File: config.mk
export PLATFORM = ihp-sg13g2
export DESIGN_NAME = product_accumulator
export DESIGN_NICKNAME = d
export VERILOG_FILES = /design/src/rtl/product_accumulator_pkg.sv /design/src/rtl/product_accumulator_sat_add.sv /design/src/rtl/product_accumulator.sv
export SDC_FILE = /design/constraint.sdc
export NUM_CORES = 1
export LEC_CHECK = 0
export BUFFER_PORTS_ARGS = -buffer_cell sg13g2_buf_4
export CAP_MARGIN = 20
export CORE_AREA = 20 20 209 212
export CTS_CLUSTER_DIAMETER = 40
export DETAILED_ROUTE_END_ITERATION = 16
export DIE_AREA = 0 0 229 232
export SLEW_MARGIN = 20
export SYNTH_ARGS = -nofsm -noshare
export SYNTH_HDL_FRONTEND = slang
export SYNTH_SLANG_ARGS = --single-unit
File: constraint.sdc
create_clock -name clk -period 6.2 [get_ports clk]
set_input_delay 0.93 -clock clk [delete_from_list [all_inputs] [get_ports clk]]
set_output_delay 0.93 -clock clk [all_outputs]
set_load 0.05 [all_outputs]
File: src/rtl/product_accumulator_pkg.sv
// Shared types and defaults for the product accumulator.
// Holds the FSM state encoding and default datapath widths.
package product_accumulator_pkg;

  localparam int IN_W_DEF  = 32;
  localparam int ACC_W_DEF = 40;
  localparam int CNT_W_DEF = 8;

  typedef enum logic [1:0] {
    ST_IDLE  = 2'd0,
    ST_ACCUM = 2'd1,
    ST_DONE  = 2'd2
  } state_e;

endpackage

File: src/rtl/product_accumulator_sat_add.sv
// sat_add: unsigned saturating adder, ACC_W-bit a plus IN_W-bit b.
// Ports: a, b in; sum (clamped to all-ones), sat (clamp happened) out.
module sat_add
  import product_accumulator_pkg::*;
#(
  parameter int IN_W  = IN_W_DEF,
  parameter int ACC_W = ACC_W_DEF
) (
  input  logic [ACC_W-1:0] a,
  input  logic [IN_W-1:0]  b,
  output logic [ACC_W-1:0] sum,
  output logic             sat
);

  // One extra bit catches the carry out of the ACC_W-bit sum.
  logic [ACC_W:0] wide;

  always_comb begin
    wide = {1'b0, a} + (ACC_W+1)'(b);
    sat  = wide[ACC_W];
    sum  = sat ? '1 : wide[ACC_W-1:0];
  end

endmodule

File: src/rtl/product_accumulator.sv
// product_accumulator: sums a run of len products with saturation.
// Ports: start/len begin a run; in_valid/in_ready take products;
// out_valid/out_ready return acc_out + overflow; busy = run active.
module product_accumulator
  import product_accumulator_pkg::*;
#(
  parameter int IN_W  = IN_W_DEF,
  parameter int ACC_W = ACC_W_DEF,
  parameter int CNT_W = CNT_W_DEF
) (
  input  logic             clk,
  input  logic             rst,
  input  logic             start,
  input  logic [CNT_W-1:0] len,
  input  logic             in_valid,
  output logic             in_ready,
  input  logic [IN_W-1:0]  product,
  output logic             out_valid,
  input  logic             out_ready,
  output logic [ACC_W-1:0] acc_out,
  output logic             overflow,
  output logic             busy
);

  state_e state_q, state_d;

  logic [ACC_W-1:0] acc_q, acc_d;
  logic [ACC_W-1:0] res_q, res_d;
  logic [CNT_W-1:0] cnt_q, cnt_d;
  logic [CNT_W-1:0] len_q, len_d;
  logic             ovf_q, ovf_d;
  logic             rovf_q, rovf_d;

  logic [ACC_W-1:0] sum;
  logic             sat;
  logic             accept;
  logic             last;
  logic             out_hs;
  logic             take_start;

  sat_add #(
    .IN_W  (IN_W),
    .ACC_W (ACC_W)
  ) u_sat_add (
    .a   (acc_q),
    .b   (product),
    .sum (sum),
    .sat (sat)
  );

  assign accept = in_valid & (state_q == ST_ACCUM);
  assign out_hs = out_ready & (state_q == ST_DONE);
  assign last   = (cnt_q == (len_q - CNT_W'(1)));

  // A start only counts from IDLE or alongside the result handshake.
  assign take_start =
    start & ((state_q == ST_IDLE) | out_hs);

  always_ff @(posedge clk or posedge rst) begin
    if (rst) begin
      state_q <= ST_IDLE;
    end else begin
      state_q <= state_d;
    end
  end

  always_comb begin
    state_d = state_q;
    unique case (state_q)
      ST_IDLE: begin
        if (start) begin
          state_d = (len == '0) ? ST_DONE
                                : ST_ACCUM;
        end
      end
      ST_ACCUM: begin
        if (accept && last) begin
          state_d = ST_DONE;
        end
      end
      ST_DONE: begin
        if (out_ready) begin
          if (!start) begin
            state_d = ST_IDLE;
          end else if (len == '0) begin
            state_d = ST_DONE;
          end else begin
            state_d = ST_ACCUM;
          end
        end
      end
      default: state_d = ST_IDLE;
    endcase
  end

  always_comb begin
    in_ready  = (state_q == ST_ACCUM);
    out_valid = (state_q == ST_DONE);
    busy      = (state_q != ST_IDLE);
  end

  always_comb begin
    acc_d  = acc_q;
    cnt_d  = cnt_q;
    len_d  = len_q;
    ovf_d  = ovf_q;
    res_d  = res_q;
    rovf_d = rovf_q;
    if (take_start) begin
      len_d = len;
      acc_d = '0;
      cnt_d = '0;
      ovf_d = 1'b0;
      // An empty run reports zero straight away.
      if (len == '0) begin
        res_d  = '0;
        rovf_d = 1'b0;
      end
    end else if (accept) begin
      acc_d = sum;
      cnt_d = cnt_q + CNT_W'(1);
      ovf_d = ovf_q | sat;
      // Result registers load with the final term so they
      // stay frozen for the whole DONE phase.
      if (last) begin
        res_d  = sum;
        rovf_d = ovf_q | sat;
      end
    end
  end

  always_ff @(posedge clk or posedge rst) begin
    if (rst) begin
      acc_q  <= '0;
      cnt_q  <= '0;
      len_q  <= '0;
      ovf_q  <= 1'b0;
      res_q  <= '0;
      rovf_q <= 1'b0;
    end else begin
      acc_q  <= acc_d;
      cnt_q  <= cnt_d;
      len_q  <= len_d;
      ovf_q  <= ovf_d;
      res_q  <= res_d;
      rovf_q <= rovf_d;
    end
  end

  assign acc_out  = res_q;
  assign overflow = rovf_q;

endmodule

# Word-level counts from Yosys, hierarchy flattened

Cells that the tools add are included.

Bits in registers: 100
Input bits: 45
Logic and storage cells: 51
Output and inout port bits: 44

Muxes and demuxes: 21
Bitwise gates (word level): 5
Reductions and logical operators: 8
$add $sub $neg: 3
Eq/ne operators: 7

Operators by type and width:

| kind                  | number |
|---|---|
| $mux W40              | 7 |
| $add A40 B32 Y41      | 1 |
| $mux W8               | 2 |
| $mux W2               | 5 |
| $add A8 B1 Y8 const B | 1 |
| $eq A8 B8 Y1          | 1 |
| $logic_not A8 Y1      | 1 |
| $sub A8 B1 Y8 const B | 1 |
| $mux W1               | 6 |
| $ne A2 B1 Y1 const B  | 3 |
| $pmux W2 S3           | 1 |
| $reduce_and A3 Y1     | 2 |
| $reduce_bool A2 Y1    | 3 |
| $and A1 B1 Y1         | 3 |
| $eq A2 B1 Y1 const B  | 1 |
| $eq A2 B2 Y1 const B  | 1 |
| $logic_not A2 Y1      | 1 |
| $ne A2 B2 Y1 const B  | 1 |
| $or A1 B1 Y1          | 2 |
| $logic_and A1 B1 Y1   | 1 |

# Depth between registers and ports, before layout

Gate-level depths: netlist (run 1).

Depth after elaboration: 6
Gate-level depth with buffers: 15
Gate-level depth less buffers: 10

# Hierarchy

A second synthesis (run 1) with hierarchy kept.

Cells, all modules: 757
Area total of the unflattened synthesis: 11818.8 um^2

Modules (own cells, without submodules):

| module              | cells each | instances | area each (um^2) | sequential area each (um^2) |
|---|---|---|---|---|
| product_accumulator | 373        | 1         | 7873.0           | 4898.9 |
| sat_add             | 384        | 1         | 3945.8           | 0.0 |

# Least setup slack after synthesis (run 1)

Ideal clock, no wire load.

Kind: input -> register
From: in product[18]
To: reg acc_q[28]
Setup time: 0.138 ns
Setup slack: 3.543 ns
Stages on the path: 13
Path buffers: 3
Data required time: 6.062 ns
Arrival: 2.519 ns
Cells stage by stage: buf_8 xnor2_1 nor4_2 nand4_1 nor4_2 a221oi_1 buf_4 o21ai_1 buf_8 o21ai_1 xnor2_1 o21ai_1 a221oi_1

Longest elaborated chain between the ends: 4

Ends and longest elaborated chain:

| element                | RTL line                          | source |
|---|---|---|
| start: declaration     | product_accumulator.sv:17         | `input logic [IN_W-1:0] product,` |
| $add A40 B32 Y41       | product_accumulator_sat_add.sv:19 | `wide = {1'b0, a} + (ACC_W+1)'(b);` |
| $mux W40               | product_accumulator_sat_add.sv:21 | `sum = sat ? '1 : wide[ACC_W-1:0];` |
| $mux W40               | product_accumulator.sv:119        | `end else if (accept) begin` |
| $mux W40               | product_accumulator.sv:109        | `if (take_start) begin` |
| end signal: assignment | product_accumulator.sv:134        | `acc_q <= '0;` |
| end signal: assignment | product_accumulator.sv:141        | `acc_q <= acc_d;` |
| end: declaration       | product_accumulator.sv:27         | `logic [ACC_W-1:0] acc_q, acc_d;` |

Every way passes these cells. The select of a mux whose other input is x is not followed.
A chain may end at the register's enable or synchronous reset.

# Worst setup path in the final report (run 1)

From: in product[0]
To: reg res_q[11], in the netlist acc_out[11]

Longest elaborated chain between the ends: 5

Ends and longest elaborated chain:

| element                | RTL line                          | source |
|---|---|---|
| $add A40 B32 Y41       | product_accumulator_sat_add.sv:19 |  |
| $mux W40               | product_accumulator_sat_add.sv:21 |  |
| $mux W40               | product_accumulator.sv:125        | `if (last) begin` |
| $mux W40               | product_accumulator.sv:119        |  |
| $mux W40               | product_accumulator.sv:109        |  |
| end signal: assignment | product_accumulator.sv:145        | `res_q <= res_d;` |
| end: declaration       | product_accumulator.sv:28         | `logic [ACC_W-1:0] res_q, res_d;` |

Every way passes these cells. The select of a mux whose other input is x is not followed.

==> summary.txt, run 1 <==
Avg Cell Area, Syn = 14.2 um2
Leakage = 1360 nW
Skew-Pair Late Insertion Delay = 310 ps
Critical Path Sink Type = flop
Synth area leader = dfrbpq_1
Sw frac = 34.1%
Syn_nets = 1008
Largest family of logic cells by synthesized area = compound AO/OA/AOI/OAI gates
Clk pwr share = 18.8%
Final period util = 47.5%
Design area = 15200 um2
Max rail drop VDD = 0.00386 V
Max_cap viols = 0
Mapped cell area = 13700 um2
Largest net degree at the start of global routing = 17
Tmin final = 2940 ps
Synth top area cells = dfrbpq_1, xnor2_1, o21ai_1, a21oi_1, a21o_1
Cts bufs inserted = 17
Yosys warns = 1
Row count = 50
Yosys top cell area share = 35.9%
Reg power frac = 41.1%
Crit Path Category = in -> reg
Failing checks = fanout limit
Dpl hpwl = 22700 um
Via density per instance = 6.43
DRT Wirelength = 28600 um
CP Data Required Time = 6390 ps
Clk sinks = 100
Clock Tree Root = buf_8
Clock-pin slew on the worst setup and hold paths = 30 ps
Area growth from synthesis to layout = 11.0%
CTS tree = built
P_sw = 1.09 mW
Detailed Routing Iterations Pass 1 = 5
Wirelength per Cell = 27.4 um
Achievable clock frequency = 340 MHz
Die area = 53100 um2
Grt ovf = 0
Die Y = 232 um
Setup bufs post-CTS = 0
Vias in the first global route = 6969
Mux cell area share after synthesis = 2.39%
Clock Tree Buf Depth = 2
Vias = 6715
Final WS setup = 3260 ps
Slew Viols, Final = 0
GRT Util Overall = 7.21%
Hold_buf cts = 0
Initial antenna violation count = 0
WP data arrival = 3130 ps
Starting density of the core = 38.3%
Xor and xnor fraction of the mapped netlist area = 8.93%
Setup WS pre-CTS = 2910 ps
Post-Synthesis Cells = 963
Status = complete, but fails checks
GP Congestion = 0.499
Drc violations = 0
RSZ-0062 raised after global routing = false
DP Area = 14400 um2
Port Buf Inserts = 88
Setup total negative slack = 0 ps
Die width = 229 um
Worst Path Max Fanout = 8
Routed Antenna Nets = 0
Worst setup SP type = input pin
Most frequent cell after synthesis = dfrbpq_1
Diode count = 0
Post-synth top flop = dfrbpq_1
PostCTS Resize Cnt = 0
Yosys reg bits = 100
PwrDens = 211 nW/um2
# H-tree levels = 4
Pins over their fanout limit = 1
Iter 0 DRT Violations = 370
# Taps = 0
Worst Tran Pin Value = 522 ps
Final hold violation count = 0
Pint = 2.11 mW
Simple-Gate Fraction of Synth Area = 21.0%
Final Skew = 6.25 ps
Synth unique cells = 36
Total core area = 35700 um2
Post-synthesis compound-gate area fraction = 21.8%
Final Power = 3.20 mW
Layout fillers = 2225
Rel. slew slack = 79.2%
Register area share after synthesis = 35.9%
I/O pins = 89
Nets@finish = 1080
Share of post-route cells with drive strength above 1 = 11.0%
First-pass GRT wire length = 44700 um
Endpoints failing setup = 0
Worst min-delay path class = reg -> reg
Top cells by count, synth = dfrbpq_1, o21ai_1, a21oi_1, nand2_1, xnor2_1
Combinational share of power = 40.1%
-- layout by cell type, fill, tap and decap left out, drive strengths merged, types with 7 or more instances in the layout --
cell / count
a22oi: 14
inv: 66
buf: 173
and3: 10
nand4: 9
nand3: 25
o21ai: 91
or2: 18
mux2: 18
dfrbpq: 100
and2: 37
nor4: 15
a21o: 55
a21oi: 88
nor2: 63
nor2b: 13
xor2: 19
nand2b: 7
nor3: 34
nand2: 75
xnor2: 65
a221oi: 34
-- area by class of cell --
class                      instances  area [um2]  area share, %
timing repair buffer             156        1770           11.7
multi-input combinational        706        7380           48.7
inverter                          54         298           1.96
clock inverter                    12        65.3          0.431
sequential                       100        4900           32.3
clock buffer                      17         749           4.94
-- critical path: stages --
cell and delay (ps):
buf_4 80, nand2_1 120, a21oi_1 110, o21ai_1 200, a221oi_1 410, a21oi_1 200, a21oi_2 150, nand2_1 210
buf_1 200, buf_1 190, buf_1 180, a21oi_1 90, a21o_1 80
-- metal layers --
metal   wire [um]  track usage [%]  vias to the layer above
Metal5          0                0                        -
Metal4        726           0.0733                        0
Metal3      14100             12.9                      122
Metal2      13800             16.1                     3058
Metal1          -                -                     3535
-- flip-flops by register name, indices dropped and copies added, names as in the netlist --
signal / cells
state_q: 2
overflow: 1
len_q: 8
cnt_q: 8
acc_out: 40
ovf_q: 1
acc_q: 40
-- per-stage QoR --
stage | utilization, % | std cells | hold WS (ps)
2_1_floorplan | - | 963 | 263
3_3_place_gp | 40.2 | 1016 | 275
3_5_place_dp | 40.2 | 1016 | 278
4_1_cts | 42.5 | 1045 | 288
5_1_grt | 42.5 | 1045 | 304
6_report | 42.5 | 1045 | 289
-- cells by family (layout without fill, tap and decap cells) --
| family | Yosys count | after routing |
|---|---|---|
| AND/OR/NAND/NOR | 322 | 322 |
| multiplexers | 18 | 18 |
| AO/OA/AOI/OAI | 282 | 282 |
| XOR/XNOR | 84 | 84 |
| buffers and inverters | 157 | 239 |
| flip-flops | 100 | 100 |
-- power by group through the flow --
stage               registers, mW  logic [mW]  clock network (mW)
floorplan                    1.31        1.05                   0
global placement             1.32        1.26                   0
detailed placement           1.32        1.28                   0
CTS                          1.32        1.28               0.607
global route                 1.34        1.42               0.630
finish                       1.32        1.28               0.600
-- worst paths after layout --
check,cells past startpoint,start,slack [ps],endpoint
min in group asynchronous,2,rst,940,acc_q[5]$_DFFE_PP0P_
worst min register to register,2,acc_out[39]$_DFFE_PP0P_,290,acc_out[39]$_DFFE_PP0P_
worst max-delay path,13,product[0],3260,acc_out[11]$_DFFE_PP0P_
max in group asynchronous,8,rst,3700,acc_q[30]$_DFFE_PP0P_
worst max register to register,12,acc_q[0]$_DFFE_PP0P_,3720,acc_out[11]$_DFFE_PP0P_
worst min-delay path,2,acc_out[39]$_DFFE_PP0P_,290,acc_out[39]$_DFFE_PP0P_
Power figures use the tool's default switching activity.
==> run 2, diff against run 1 <==
Settings changed: ABC_AREA set to 1, CORE_AREA 20 20 209 212 to 20 20 188 191, DIE_AREA 0 0 229 232 to 0 0 208 211.
Clock period 6.2 ns to 2.8 ns, I/O delays scaled along.
==> run 2 against run 1 <==
The flow still finishes with violations (fanout limit). Utilization increased by 4.5 points. Sequential share of layout area increased by 5.1 points. Critical path depth increased by 14. First-iteration DRC count decreased by 55%. Wire length decreased by 27%. Critical path type is now reg -> reg. Final cell count decreased by 11%. Area after synthesis decreased by 21%. Synthesized cell count decreased by 19%. Critical endpoint is now acc_q[12]$_DFFE_PP0P_. Sequential cell count unchanged. Worst setup slack got worse by 2900 ps.
==> summary.txt, run 2 <==
Row count = 44 (was 50)
Metal2 Usage GRT = 15.3% (was 16.1%)
GRT Util Overall = 6.66% (was 7.21%)
Metal4 GRT Util = 0% (was 0.0733%)
Cells after DPL = 899 (was 1016)
Detailed Routing Iterations Pass 1 = 4 (was 5)
Most frequent cell after synthesis = nand2_1 (was dfrbpq_1)
Synth unique cells = 27 (was 36)
Clock Tree Root = buf_8 (unchanged)
# H-tree levels = 4 (unchanged)
Achievable clock frequency = 407 MHz
Nets@finish = 965 (was 1080)
Synth top area cells = dfrbpq_1, nand2_1, o21ai_1, nor2_1, xnor2_1 (was dfrbpq_1, xnor2_1, o21ai_1, a21oi_1, a21o_1)
Share of post-route cells with drive strength above 1 = 13.8% (was 11.0%)
Largest net degree at the start of global routing = 17 (unchanged)
Max_cap viols = 0 (unchanged)
Post-Synthesis Cells = 780 (was 963)
Clk sinks = 100 (unchanged)
Die area = 43900 um2 (was 53100 um2)
CTS tree = built (unchanged)
Drc violations = 0 (unchanged)
WP data arrival = 2620 ps (was 3130 ps)
Endpoints failing setup = 0 (unchanged)
Die width = 208 um (was 229 um)
Vias = 5196 (was 6715)
Initial antenna violation count = 0 (unchanged)
Critical Path Sink Type = flop (unchanged)
Vias in the first global route = 5569 (was 6969)
Mapped cell area = 10800 um2 (was 13700 um2)
First-pass GRT wire length = 33700 um (was 44700 um)
Final period util = 87.7%
Wirelength per Cell = 22.4 um (was 27.4 um)
Clock Tree Buf Depth = 2 (unchanged)
Final core occ = 47.0% (was 42.5%)
Avg Cell Area, Syn = 13.9 um2 (was 14.2 um2)
Synth area leader = dfrbpq_1 (unchanged)
Max rail drop VDD = 0.0107 V (was 0.00386 V)
Worst Path Max Fanout = 8 (unchanged)
Leakage = 1000 nW (was 1360 nW)
Commonest non-fill, non-tap cell in the layout = nand2_1 (was dfrbpq_1)
Final Skew = 5.87 ps (was 6.25 ps)
Routed Antenna Nets = 0 (unchanged)
Status = complete, but fails checks (unchanged)
DRT Wirelength = 20800 um (was 28600 um)
Setup total negative slack = 0 ps (unchanged)
Dpl hpwl = 16700 um (was 22700 um)
Skew-Pair Late Insertion Delay = 300 ps (was 310 ps)
Non-Filler Instances = 930 (was 1045)
Worst Tran Pin Value = 384 ps (was 522 ps)
Post-synth top flop = dfrbpq_1 (unchanged)
Grt peak-use layer = Metal2 (unchanged)
Yosys reg bits = 100 (unchanged)
Clock-pin slew on the worst setup and hold paths = 30 ps (about the same)
Register area share after synthesis = 45.2% (was 35.9%)
Area growth from synthesis to layout = 20.8% (was 11.0%)
Grt ovf = 0 (unchanged)
Pins over their fanout limit = 1 (unchanged)
I/O pins = 89 (unchanged)
Cts bufs inserted = 17 (unchanged)
Diode count = 0 (unchanged)
Hold_buf cts = 0 (unchanged)
CP Data Required Time = 2970 ps (was 6390 ps)
Die Y = 211 um (was 232 um)
Syn_nets = 825 (was 1008)
Yosys top cell area share = 45.2% (was 35.9%)
Rel. slew slack = 84.7% (was 79.2%)
Worst min-delay path class = in -> reg (was reg -> reg)
Top cells by count, synth = nand2_1, dfrbpq_1, o21ai_1, inv_1, nor2_1 (was dfrbpq_1, o21ai_1, a21oi_1, nand2_1, xnor2_1)
# Taps = 0 (unchanged)
PwrDens = 482 nW/um2 (was 211 nW/um2)
Worst setup SP type = flop (was input pin)
Total core area = 27900 um2 (was 35700 um2)
Slew Viols, Final = 0 (unchanged)
GP Congestion = 0.515 (was 0.499)
Commonest cells after routing, fill and taps aside = nand2_1, dfrbpq_1, buf_4 (was dfrbpq_1, o21ai_1, buf_4)
Tmin final = 2460 ps
Grt Metal3 use = 11.7% (was 12.9%)
Yosys warns = 1 (unchanged)
Iter 0 DRT Violations = 166 (was 370)
Final hold violation count = 0 (unchanged)
Crit Path Category = reg -> reg (was in -> reg)
Via density per instance = 5.59 (was 6.43)
Starting density of the core = 38.9% (was 38.3%)
Failing checks = fanout limit (unchanged)
Port Buf Inserts = 88 (unchanged)
==> run 2: worst paths after layout <==
check                      slack [ps]                    start                       to  cells after the start
min                               290                   len[2]     len_q[2]$_DFFE_PP0P_                      3
min reg2reg                       290  acc_out[17]$_DFFE_PP0P_  acc_out[17]$_DFFE_PP0P_                      2
max                               340     acc_q[0]$_DFFE_PP0P_    acc_q[12]$_DFFE_PP0P_                     27
max in group asynchronous        1640                      rst     len_q[7]$_DFFE_PP0P_                      5
max reg2reg                       340     acc_q[0]$_DFFE_PP0P_    acc_q[12]$_DFFE_PP0P_                     27
min in group asynchronous         610                      rst    acc_q[24]$_DFFE_PP0P_                      3
==> run 2: power breakdown <==
part | switching, mW | total (mW) | internal, mW
Clock | 0.444 | 1.31 | 0.868
Sequential | 0.204 | 2.77 | 2.57
Combinational | 1.31 | 2.23 | 0.921
==> run 2: per-layer routing <==
| metal | routed length (um) | part of all wire (%) |
|---|---|---|
| Metal5 | 0 | 0 |
| Metal3 | 9960 | 48 |
| Metal2 | 10700 | 51 |
| Metal4 | 222 | 1.1 |
==> run 2: cell families (layout without fill, tap and decap cells) <==
family	Yosys count	count (layout)	synth area share, %
mux	8	8	1.34
compound gates	159	159	14.6
buf+inv	106	256	6.69
simple gates	365	365	26.6
xor+xnor	42	42	5.62
flops	100	100	45.2
==> run 2: timing repair <==
item | 4_1_cts | 5_1_grt
resized for setup | 0 | 4
setup buffers | 0 | 2
endpoints found under the setup margin | 0 | 75
==> run 2: critical path, cell delays in order, from the launching register on <==
cell	delay, ps
dfrbpq_1	210
nand2_2	80
o21ai_1	150
nand2_2	70
nand3_1	50
nand3_1	130
nand2_2	60
nand3_1	90
nand2_1	70
nand3_1	90
nand2_2	60
nand3_1	70
nand3_1	70
nand2_1	70
nand2_2	50
nand2_2	50
nand2_2	50
nand2_2	50
nand2_2	50
nand2_2	60
nand2_2	40
nand3_1	60
nand2_1	50
nand3b_1	100
buf_2	120
buf_2	130
a21o_1	130
o21ai_1	100
==> run 2: area by class of cell <==
| cell class | instances | area (um2) |
|---|---|---|
| Clock buffer | 17 | 749 |
| Clock inverter | 12 | 65.3 |
| Fill cell | 1684 | 14800 |
| Inverter | 75 | 408 |
| Multi-Input combinational cell | 574 | 5220 |
| Sequential cell | 100 | 4900 |
| Timing Repair Buffer | 152 | 1760 |
==> run 2: metrics by stage <==
step | area [um2] | hold WS, ps | power [mW] | setup WS [ps]
floorplan | 10800 | 274 | 4.44 | 376
global placement | 12300 | 283 | 5.00 | 49.5
detailed placement | 12300 | 286 | 5.02 | 25.4
CTS | 13100 | 260 | 6.35 | 282
global route | 13100 | 257 | 6.71 | -11.5
finish | 13100 | 286 | 6.31 | 344
==> run 3, diff against run 2 <==
Settings changed: CORE_AREA 20 20 188 191 to 20 20 158 161, DIE_AREA 0 0 208 211 to 0 0 178 181, PLACE_DENSITY set to 0.81.
==> run 3 against run 2 <==
The run still ends with fanout limit unresolved. Critical path depth is the same. Die area shrank 27%. Final cell count shrank 0.65%. Worst setup slack lost 110 ps. Clock skew grew 5.9 ps. Global-route usage grew 2.2 points. Register-to-register slack lost 110 ps. Sequential power is essentially flat. Fmax shrank 4.3%. Sequential share of layout area grew 1.2 points. Critical endpoint is now acc_out[13]$_DFFE_PP0P_. Utilization grew 21 points.
==> summary.txt, run 3 (synthesis gave the netlist of run 2 again) <==
I/O pins = 89 (unchanged)
CP Data Required Time = 3000 ps (was 2970 ps)
Clock Tree Buf Depth = 2 (unchanged)
Total core area = 18700 um2 (was 27900 um2)
Clk pwr share = 14.0% (was 20.8%)
Endpoints failing setup = 0 (unchanged)
Vias = 5489 (was 5196)
Flop2flop setup slack = 230 ps (was 340 ps)
Routed Antenna Nets = 0 (unchanged)
Leakage = 455 nW (was 1000 nW)
Worst min-delay path class = in -> reg (unchanged)
Drc violations = 0 (unchanged)
Diode count = 0 (unchanged)
Largest net degree at the start of global routing = 17 (unchanged)
Vias in the first global route = 5643 (was 5569)
Achievable clock frequency = 390 MHz (was 407 MHz)
Die width = 178 um (was 208 um)
GP Congestion = 0.518 (was 0.515)
Row count = 36 (was 44)
Max rail drop VDD = 0.00694 V (was 0.0107 V)
Wirelength per Cell = 22.5 um (was 22.4 um)
Setup total negative slack = 0 ps (unchanged)
Status = complete, but fails checks (unchanged)
Combinational share of power = 38.7% (was 35.3%)
R2R Path End = acc_out[13]$_DFFE_PP0P_ (was acc_q[12]$_DFFE_PP0P_)
Share of post-route cells with drive strength above 1 = 13.6% (was 13.8%)
Worst setup SP type = flop (unchanged)
Max_cap viols = 0 (unchanged)
Via density per instance = 5.94 (was 5.59)
Skew-Pair Late Insertion Delay = 350 ps (was 300 ps)
First-pass GRT wire length = 34000 um (was 33700 um)
Grt ovf = 0 (unchanged)
Detailed Routing Iterations Pass 1 = 5 (was 4)
Clk sinks = 100 (unchanged)
Rel. slew slack = 86.2% (was 84.7%)
Worst Path Max Fanout = 8 (unchanged)
Cts bufs inserted = 17 (unchanged)
Pins over their fanout limit = 1 (unchanged)
Final period util = 91.6% (was 87.7%)
Die Y = 181 um (was 211 um)
CTS tree = built (unchanged)
Clock-pin slew on the worst setup and hold paths = 40 ps (was 30 ps)
Final hold violation count = 0 (unchanged)
Tmin final = 2570 ps (was 2460 ps)
Critical path endpoint = acc_out[13]$_DFFE_PP0P_ (was acc_q[12]$_DFFE_PP0P_)
Worst Tran Pin Value = 345 ps (was 384 ps)
RSZ-0062 raised after global routing = false
P_sw = 1.93 mW (was 1.95 mW)
Commonest cells after routing, fill and taps aside = nand2_1, dfrbpq_1, buf_4 (unchanged)
Failing checks = fanout limit (unchanged)
Final hold slack = 239 ps (was 286 ps)
Critical Path Sink Type = flop (unchanged)
Initial antenna violation count = 0 (unchanged)
Hold_buf cts = 0 (unchanged)
Die area = 32200 um2 (was 43900 um2)
Dpl hpwl = 16700 um (about the same)
R2R depth = 27 (unchanged)
DRT Wirelength = 20800 um (about the same)
Iter 0 DRT Violations = 225 (was 166)
Area growth from synthesis to layout = 17.1% (was 20.8%)
PwrDens = 461 nW/um2 (was 482 nW/um2)
Critical Path Start = acc_q[0]$_DFFE_PP0P_ (unchanged)
Nets@finish = 959 (was 965)
Clock Tree Root = buf_4 (was buf_8)
Sw frac = 33.0% (was 31.0%)
Pint = 3.92 mW (was 4.35 mW)
WP data arrival = 2770 ps (was 2620 ps)
GRT Util Overall = 8.86% (was 6.66%)
Starting density of the core = 57.8% (was 38.9%)
R2r startpoint = acc_q[0]$_DFFE_PP0P_ (unchanged)
Crit Path Category = reg -> reg (unchanged)
Final Skew = 11.7 ps (was 5.87 ps)
Reg power frac = 47.3% (was 43.9%)
Slew Viols, Final = 0 (unchanged)
Port Buf Inserts = 88 (unchanged)
# H-tree levels = 4 (unchanged)
Commonest non-fill, non-tap cell in the layout = nand2_1 (unchanged)
# Taps = 0 (unchanged)
run 3: changes by cell type in the layout (fill, tap and decap cells not counted):
cell and change:
dfrbpq_2 +1, buf_2 -3, buf_1 -3, dfrbpq_1 -1, buf_4 +1, buf_16 -16
buf_8 +15
run 3: per-layer routing:
metal / track usage, % / vias to the layer above / wire length (um)
Metal5: 0 / - / 0
Metal4: 0 / 0 / 556
Metal3: 13.5 / 115 / 8910
Metal2: 22.9 / 2511 / 11300
Metal1: - / 2863 / -
run 3: area by class of cell:
type	count	area (um2)
clock buffers	17	392
flip-flops and latches	100	4900
multi-input cells	574	5220
clock inverters	12	65.3
repair buffers	146	1710
fillers	936	6050
inverters	75	408
run 3: what timing repair did:
item                                    4_1_cts  5_1_grt
endpoints found under the setup margin        0       47
setup buffers                                 0        1
hold endpoints to repair                      0        0
resized for setup                             0        3
run 3: worst min-delay path by stage:
stage                              end  depth (start not counted)                     from
2_1_floorplan     cnt_q[7]$_DFFE_PP0P_                          1     cnt_q[7]$_DFFE_PP0P_
3_3_place_gp   acc_out[23]$_DFFE_PP0P_                          2  acc_out[23]$_DFFE_PP0P_
3_5_place_dp   acc_out[23]$_DFFE_PP0P_                          2  acc_out[23]$_DFFE_PP0P_
4_1_cts           len_q[2]$_DFFE_PP0P_                          3                   len[2]
5_1_grt           len_q[0]$_DFFE_PP0P_                          3                   len[0]
6_report          len_q[2]$_DFFE_PP0P_                          3                   len[2]
run 3: power groups by stage:
stage / Combinational [mW] / Sequential, mW / Clock, mW
6_report: 2.26 / 2.77 / 0.818
5_1_grt: 2.50 / 2.81 / 0.888
4_1_cts: 2.26 / 2.77 / 0.840
3_5_place_dp: 2.24 / 2.79 / 0
3_3_place_gp: 2.17 / 2.77 / 0
2_1_floorplan: 1.53 / 2.91 / 0
run 3: metrics by stage:
step / power, mW / area (um2) / util (%) / setup WS, ps / std cells
after floorplan: 4.44 / 10800 / - / 376 / 780
after global placement: 4.94 / 12200 / 65.2 / 67.2 / 894
after detailed placement: 5.03 / 12200 / 65.2 / -70.3 / 894
after CTS: 5.86 / 12700 / 67.7 / 166 / 923
after global routing: 6.20 / 12700 / 67.7 / 1.25 / 924
final: 5.85 / 12700 / 67.7 / 234 / 924
run 3: critical path: stages (launching register included):
cell and delay [ps]:
dfrbpq_2 210, nand2_2 70, o21ai_1 160, nand2_2 80, nand3_1 60, nand3_1 110
nand2_2 60, nand3_1 100, nand2_1 70, nand3_1 100, nand2_2 60, nand3_1 70
nand3_1 70, nand2_1 70, nand2_2 50, nand2_2 50, nand2_2 50, nand2_2 50
nand2_2 50, nand2_2 60, nand2_2 40, nand3_1 70, nand2_1 70, nand3b_1 110
buf_1 110, buf_1 150, a21o_1 150, o21ai_1 110
